--- src/rtl/gear_pkg.sv ---
// Shared widths, step table and sequencer state encoding for gear_sequencer.
package gear_pkg;

    localparam int unsigned GEAR_W = 2;
    localparam int unsigned ADDR_W = 8;
    localparam int unsigned STEP_W = 8;

    localparam logic [GEAR_W-1:0] GEAR_MAX = '1;

    // Phase increment per gear, index 0 is the slowest (~100 Hz at 40 us ticks).
    localparam logic [3:0][STEP_W-1:0] STEP_TABLE = {8'd20, 8'd10, 8'd2, 8'd1};

    typedef enum logic [1:0] {
        StHold,
        StRun,
        StWait
    } seq_state_e;

endpackage

--- src/rtl/key_debounce.sv ---
// Two-flop synchronizer plus stable-level debounce for one active-low key;
// emits a single-cycle pulse on each accepted press.
module key_debounce #(
    parameter int unsigned DEB_CYCLES = 1000000
) (
    input  logic clk,
    input  logic rst_n,
    input  logic key_n,
    output logic press
);

    localparam int unsigned CntW = $clog2(DEB_CYCLES);

    logic            sync1_q;
    logic            sync2_q;
    logic            stable_q;
    logic            stable_d;
    logic            press_q;
    logic            press_d;
    logic [CntW-1:0] cnt_q;
    logic [CntW-1:0] cnt_d;

    // Counter only advances while the synchronized level disagrees with the
    // accepted level; any agreement restarts the stability window.
    always_comb begin
        stable_d = stable_q;
        cnt_d    = '0;
        press_d  = 1'b0;
        if (sync2_q != stable_q) begin
            if (cnt_q == CntW'(DEB_CYCLES - 1)) begin
                stable_d = sync2_q;
                press_d  = ~sync2_q;
            end else begin
                cnt_d = cnt_q + 1'b1;
            end
        end
    end

    always_ff @(posedge clk or negedge rst_n) begin
        if (!rst_n) begin
            sync1_q  <= 1'b1;
            sync2_q  <= 1'b1;
            stable_q <= 1'b1;
            cnt_q    <= '0;
            press_q  <= 1'b0;
        end else begin
            sync1_q  <= key_n;
            sync2_q  <= sync1_q;
            stable_q <= stable_d;
            cnt_q    <= cnt_d;
            press_q  <= press_d;
        end
    end

    assign press = press_q;

endmodule

--- src/rtl/gear_sequencer.sv ---
// Sample-tick divider, phase accumulator and wrap-deferred gear selection for
// the function generator datapath.
module gear_sequencer
    import gear_pkg::*;
#(
    parameter int unsigned CLK_DIV    = 2000,
    parameter int unsigned DEB_CYCLES = 1000000
) (
    input  logic              clk,
    input  logic              rst_n,
    input  logic              key_up_n,
    input  logic              key_dn_n,
    input  logic              run_en,
    output logic [GEAR_W-1:0] gear,
    output logic [STEP_W-1:0] f_step,
    output logic [ADDR_W-1:0] phase_addr,
    output logic              sample_tick,
    output logic              wrap,
    output logic              pending
);

    localparam int unsigned DivW = (CLK_DIV > 1) ? $clog2(CLK_DIV) : 1;

    logic [DivW-1:0]   div_q;
    logic [DivW-1:0]   div_d;
    logic [ADDR_W-1:0] phase_q;
    logic [ADDR_W-1:0] phase_d;
    logic [GEAR_W-1:0] gear_q;
    logic [GEAR_W-1:0] gear_d;
    logic [GEAR_W-1:0] tgt_q;
    logic [GEAR_W-1:0] tgt_d;
    logic [STEP_W-1:0] step_q;
    logic [STEP_W-1:0] step_d;
    logic              tick_q;
    logic              tick_d;
    logic              wrap_q;
    logic              wrap_d;
    logic              pend_q;
    logic              pend_d;
    seq_state_e        state_q;
    seq_state_e        state_d;

    logic              up_ev;
    logic              dn_ev;
    logic              fire;
    logic [ADDR_W:0]   sum;

    key_debounce #(
        .DEB_CYCLES(DEB_CYCLES)
    ) u_key_up (
        .clk  (clk),
        .rst_n(rst_n),
        .key_n(key_up_n),
        .press(up_ev)
    );

    key_debounce #(
        .DEB_CYCLES(DEB_CYCLES)
    ) u_key_dn (
        .clk  (clk),
        .rst_n(rst_n),
        .key_n(key_dn_n),
        .press(dn_ev)
    );

    assign sum  = {1'b0, phase_q} + {1'b0, step_q};
    assign fire = run_en && (div_q == DivW'(CLK_DIV - 1));

    // Simultaneous up/down events cancel; target saturates at both ends.
    always_comb begin
        tgt_d = tgt_q;
        if (up_ev && !dn_ev && (tgt_q != GEAR_MAX)) begin
            tgt_d = tgt_q + 1'b1;
        end else if (dn_ev && !up_ev && (tgt_q != '0)) begin
            tgt_d = tgt_q - 1'b1;
        end
    end

    always_comb begin
        div_d   = div_q;
        phase_d = phase_q;
        gear_d  = gear_q;
        tick_d  = 1'b0;
        wrap_d  = 1'b0;
        state_d = state_q;

        if (run_en) begin
            div_d = fire ? '0 : div_q + 1'b1;
            if (fire) begin
                tick_d  = 1'b1;
                phase_d = sum[ADDR_W-1:0];
                wrap_d  = sum[ADDR_W];
            end
        end else begin
            div_d = '0;
        end

        // While idle a new gear takes effect at once; while generating it is
        // held back until the address wraps so no period is truncated.
        case (state_q)
            StHold, StRun: begin
                if (!run_en) begin
                    gear_d = tgt_d;
                end
            end
            StWait: begin
                if (!run_en) begin
                    gear_d = tgt_d;
                end else if (fire && sum[ADDR_W]) begin
                    gear_d = tgt_q;
                end
            end
            default: begin
                gear_d = tgt_d;
            end
        endcase

        if (!run_en) begin
            state_d = StHold;
        end else if (tgt_d != gear_d) begin
            state_d = StWait;
        end else begin
            state_d = StRun;
        end

        step_d = STEP_TABLE[gear_d];
        pend_d = (tgt_d != gear_d);
    end

    always_ff @(posedge clk or negedge rst_n) begin
        if (!rst_n) begin
            div_q   <= '0;
            phase_q <= '0;
            gear_q  <= '0;
            tgt_q   <= '0;
            step_q  <= STEP_TABLE[0];
            tick_q  <= 1'b0;
            wrap_q  <= 1'b0;
            pend_q  <= 1'b0;
            state_q <= StHold;
        end else begin
            div_q   <= div_d;
            phase_q <= phase_d;
            gear_q  <= gear_d;
            tgt_q   <= tgt_d;
            step_q  <= step_d;
            tick_q  <= tick_d;
            wrap_q  <= wrap_d;
            pend_q  <= pend_d;
            state_q <= state_d;
        end
    end

    assign gear        = gear_q;
    assign f_step      = step_q;
    assign phase_addr  = phase_q;
    assign sample_tick = tick_q;
    assign wrap        = wrap_q;
    assign pending     = pend_q;

endmodule

--- config.mk ---
export PLATFORM = asap7
export DESIGN_NAME = gear_sequencer
export DESIGN_NICKNAME = d
export VERILOG_FILES = /design/src/rtl/gear_pkg.sv /design/src/rtl/key_debounce.sv /design/src/rtl/gear_sequencer.sv
export SDC_FILE = /design/constraint.sdc
export NUM_CORES = 1
export LEC_CHECK = 0
export ABC_AREA = 1
export BUFFER_PORTS_ARGS = -buffer_cell BUFx2_ASAP7_75t_R
export CAP_MARGIN = 0
export CORE_UTILIZATION = 55
export CORNER = BC
export DETAILED_ROUTE_END_ITERATION = 6
export PLACE_DENSITY = 0.85
export SKIP_CTS_REPAIR_TIMING = 1
export SYNTH_ARGS = -nofsm -noshare
export SYNTH_HDL_FRONTEND = slang
export SYNTH_SLANG_ARGS = --single-unit
export TNS_END_PERCENT = 50
--- constraint.sdc ---
# times in ps, capacitances in fF
create_clock -name clk -period 360 [get_ports clk]
set_clock_uncertainty 20 [all_clocks]
set_input_delay 54 -clock clk [delete_from_list [all_inputs] [get_ports clk]]
set_output_delay 54 -clock clk [all_outputs]
set_load 5 [all_outputs]
# Yosys cells after proc, flatten, opt, wreduce, memory -nomap -nowiden
# Cells that the tools add are included.
# W data, S select, Z words.
# totals
input_bits,5
register_bits,84
out_inout_bits,21
# op_classes
reduce_logical,14
eq_ne,9
bitwise,2
add_sub_neg,6
n_mux,24
order_cmp,1
# ops
cell,count
$mux W20,4
$add A20 B1 Y20 const B,2
$eq A20 B20 Y1 const B,2
$mux W11,2
$bmux W8 S2,1
$mux W2,7
$add A11 B1 Y11 const B,1
$eq A11 B11 Y1 const B,1
$add A8 B8 Y9,1
$mux W1,8
$mux W8,1
$logic_and A1 B1 Y1,6
$reduce_and A2 Y1,3
$pmux W2 S2,1
$lt A2 B3 Y1 const B,1
$add A2 B1 Y2 const B,1
$eq A2 B1 Y1 const B,1
$eq A2 B2 Y1 const B,1
$logic_not A1 Y1,2
$logic_not A2 Y1,1
$ne A1 B1 Y1,2
$ne A2 B2 Y1,1
$ne A2 B2 Y1 const B,1
$not A1 Y1,2
3 further kinds,3

# Logic depth before layout (Yosys ltp)
# depth
word_depth,10
depth_mapped,11
mapped_depth_nobuf,11

# Cells and area by module
# Synthesis repeated with hierarchy kept, for this count alone.
# hier_totals
cells_unflattened,532
hier_area_um2,71.442
# by_module_without_submodules
module,area_per_inst_um2,cells_each,instances
key_debounce,22.774,171,2
gear_sequencer,25.894,190,1

# Worst setup path after synthesis
# No wires, ideal clock.
# synth_timing
path_kind,flip-flop to flip-flop
start,reg phase_q[1] (netlist: phase_addr[1])
end,reg pend_q (netlist: pending)
slack_ps,92.2
arrival_ps,233.2
path_stages_with_launch,10
path_buffers,0
setup_time_ps,14.6
cell_sequence,DFFASRHQNx1 INVx1 FAx1 NOR3x1 OR2x2 AOI21x1 OAI21x1 AOI21x1 XOR2x2 OR2x2
# synth_via
elab_chain_len,6
# synth_lines
element,line_no,rtl
start: declaration,gear_sequencer.sv:26,logic [ADDR_W-1:0] phase_q;
start signal: assignment,gear_sequencer.sv:143,phase_q <= phase_d;
$add A8 B8 Y9,gear_sequencer.sv:66,"assign sum = {1'b0, phase_q} + {1'b0, step_q};"
$logic_and A1 B1 Y1,gear_sequencer.sv:109,end else if (fire && sum[ADDR_W]) begin
$mux W2,gear_sequencer.sv:109,
$mux W2,gear_sequencer.sv:107,if (!run_en) begin
$pmux W2 S2,gear_sequencer.sv:100,case (state_q)
$ne A2 B2 Y1,gear_sequencer.sv:127,pend_d = (tgt_d != gear_d);
net pend_d,gear_sequencer.sv:39,logic pend_d;
end signal: assignment,gear_sequencer.sv:149,pend_q <= pend_d;
end: declaration,gear_sequencer.sv:38,logic pend_q;
# The timed path passes the listed nets, and every way through them passes these cells.
# A chain may end at the register's enable or synchronous reset.

# Final worst setup path
# layout_timing
start,reg phase_q[0] (netlist: phase_addr[0])
end,reg pend_q (netlist: pending)
# Same word-level chain as after synthesis.

==> flow_summary.ini <==
[outcome]
status = finished clean

[clock_tree]
numCtsBuffers = 9
clock_latency_ps = 48
cts_tree = built
htree_levels = 3
cts.clk_slew.worst_paths_ps = 31
root_buffer = BUFx2
clk_path_buf_depth = 2
cts.sinks = 79

[route]
dr_wl_m4_microns = 67
m3_length_microns = 472
drt-initial-drc-count = 88
avgViaCountPerCell = 6.11
vias = 3794
antenna_left = 0
drc_errors = 0
totalWireLength_microns = 889
dr.pass1.iters = 4
wl_per_cell_microns = 1.43
wirelength_m2_microns = 334

[synth]
yosysWarnings = 1
synth_area_per_cell_sq_um = 0.143
synthesis.area_sq_um = 60.9
ys_types = 37
seq_area_frac_synth_pct = 49.2
synth-main-ff-cell = DFFASRHQNx1
synthArstFlopShare_pct = 100
synthCells = 425
synth-seq-cells = 79

[critical_path]
worstRegToRegCells = 9
cp-end-kind = flip-flop
critPathKind = reg -> reg
ff2ff_setup_slack_ps = 88
r2r_end = pending$_DFF_PN0_
startpoint = phase_addr[0]$_DFFE_PN0P_
crit_fanout = 5
arrival_ps = 287
cp.required_ps = 375
start_kind = flip-flop
reg2reg_from = phase_addr[0]$_DFFE_PN0P_
critPathCapture = pending$_DFF_PN0_

[floorplan]
start_util_pct = 56.7
core_area_sq_um = 107
io_pins = 26
die_area_sq_um = 157
placementRows = 38
die_x_microns = 12.5
die_h_microns = 12.5

[finish]
fin_nets = 548
layout-drive-gt1-share_pct = 22.4
n_antenna_cell = 0
fillerInstances = 538
utilization_pct = 65.1
area_growth_syn_to_layout_pct = 14.9

[timing]
period_needed_ps = 272
fin_tns_setup_ps = 0
tightest_slew_ps = 151
grt_setup_unrepaired = false
slew_headroom_pct = 52.9
maxClockFrequency_mhz = 3680
fin_hold_ws_ps = 2.55
setup-violations-final = 0
slew_violations = 0
hold_viol_final = 0
period_share_pct = 75.5

[power_and_ir_drop]
powerDensity_nw_per_um2 = 6390
power.leakage_nw = 33.0
ir_drop_mv = 2.98

[global_route]
grt_pass1_vias = 3580
grt_max_degree = 40
grt.overflow.total = 0
grt_pass1_wl_microns = 1560
grtUsageTotal_pct = 7.52

[placement]
port_buffers = 22
gp_congestion = 0.511
hpwl_microns = 666

[run]
cap_viol_max_count = 0

[hold_path]
holdCritPathClass = in -> async
stage by stage:
step	area (sq um)	power, mW	setup WS [ps]	instances
floorplan	64.4	0.232	92.2	505
global placement	68.0	0.241	95.0	601
detailed placement	68.0	0.242	93.1	601
CTS	69.7	0.447	87.1	617
global route	70.0	0.461	76.9	621
finish	70.0	0.447	88.1	621
routing by layer:
layer | up-vias | GRT usage [%] | part of all wire (%)
M7 | - | 0 | 0
M2 | 2160 | 17.3 | 38
M4 | 14 | 1.74 | 7.5
M5 | 0 | 2.07 | 1.6
M3 | 159 | 15.8 | 53
M6 | 0 | 0 | 0
M1 | 1461 | - | -
worst max-delay path, stage by stage, from the launching register on:
cell,delay (ps)
DFFASRHQNx1,53
NOR2x1,14
FAx1,36
NOR3x1,28
OR2x2,24
AOI21x1,10
OAI21x1,8
AOI21x1,19
XOR2x2,31
OR2x2,15
worst min-delay path by stage:
stage	from	end	slack (ps)	cells past startpoint
after floorplan	rst_n	f_step[0]$_DFF_PN1_	8	0
after global placement	u_key_up.sync1_q$_DFF_PN1_	u_key_up.sync2_q$_DFF_PN1_	11	1
after detailed placement	u_key_up.sync1_q$_DFF_PN1_	u_key_up.sync2_q$_DFF_PN1_	12	1
after CTS	key_dn_n	u_key_dn.sync1_q$_DFF_PN1_	-18	1
after global routing	key_up_n	u_key_up.sync1_q$_DFF_PN1_	4	3
final	rst_n	div_q[9]$_DFF_PN0_	3	1
state kept, by name, indices dropped and copies added (netlist names), 2 cells and up:
name	count
tgt_q	2
gear	2
u_key_up.cnt_q	20
phase_addr	8
f_step	4
u_key_dn.cnt_q	20
div_q	11
cell usage after synthesis, types with 3 or more instances:
cell | n | area, sq um
BUFx2 | 4 | 0.292
NAND2x2 | 6 | 0.875
AOI21x1 | 10 | 1.17
AND2x2 | 15 | 1.31
NAND2x1 | 34 | 2.97
AO21x1 | 18 | 1.57
NOR2x2 | 8 | 1.17
OA21x2 | 24 | 2.45
INVx1 | 85 | 3.72
OR4x1 | 5 | 0.510
AND3x4 | 3 | 0.612
AND3x1 | 38 | 3.32
FAx1 | 3 | 0.612
NOR2x1 | 46 | 4.02
DFFASRHQNx1 | 79 | 29.9
XOR2x2 | 9 | 1.44
OAI21x1 | 9 | 1.05
report_power, final:
part	internal [mW]	switching, mW
Sequential	0.198	0.00369
Clock	0.0930	0.117
Combinational	0.00850	0.0266
Total	0.299	0.148
cell usage in the layout, fill, tap and decap left out, types with 2 or more instances in the layout:
cell	n
AOI211x1	2
OA21x2	24
DFFASRHQNx1	79
TIEHIx1	79
AO21x1	18
TIELOx1	3
BUFx2	36
AND3x1	38
OAI21x1	9
AND3x4	3
AND4x1	2
XOR2x1	2
NOR3x1	2
XNOR2x2	2
AND2x2	15
XOR2x2	9
NOR2x2	8
OR4x1	5
INVx4	3
NAND2x1	34
INVx2	2
INVx1	85
OR4x2	2
BUFx12	2
NOR2x1	46
OR5x1	2
OR2x2	2
NAND2x2	6
FAx1	3
AOI21x1	10
BUFx3	3
area by class of cell:
cell class / count / area [sq um] / share of cell area (%)
repair buffers: 29 / 2.16 / 3.08
multi-input cells: 251 / 26.5 / 37.9
tie cells: 82 / 3.59 / 5.13
well taps: 76 / 2.22 / 3.17
clock buffers: 13 / 1.37 / 1.96
clock inverters: 3 / 0.277 / 0.396
flip-flops and latches: 79 / 29.9 / 42.8
inverters: 88 / 3.92 / 5.60
kinds of logic after synthesis:
logic type               Yosys count  share of synthesized area [%]
adder cells (fa/ha/maj)            3                           1.01
AO/OA/AOI/OAI                     65                           11.3
flip-flops                        79                           49.2
AND/OR/NAND/NOR                  170                           27.7
XOR/XNOR                          13                           3.47
other                              2                          0.144
buffers and inverters             93                           7.16
Note: power is estimated with default switching activity, not from simulation.
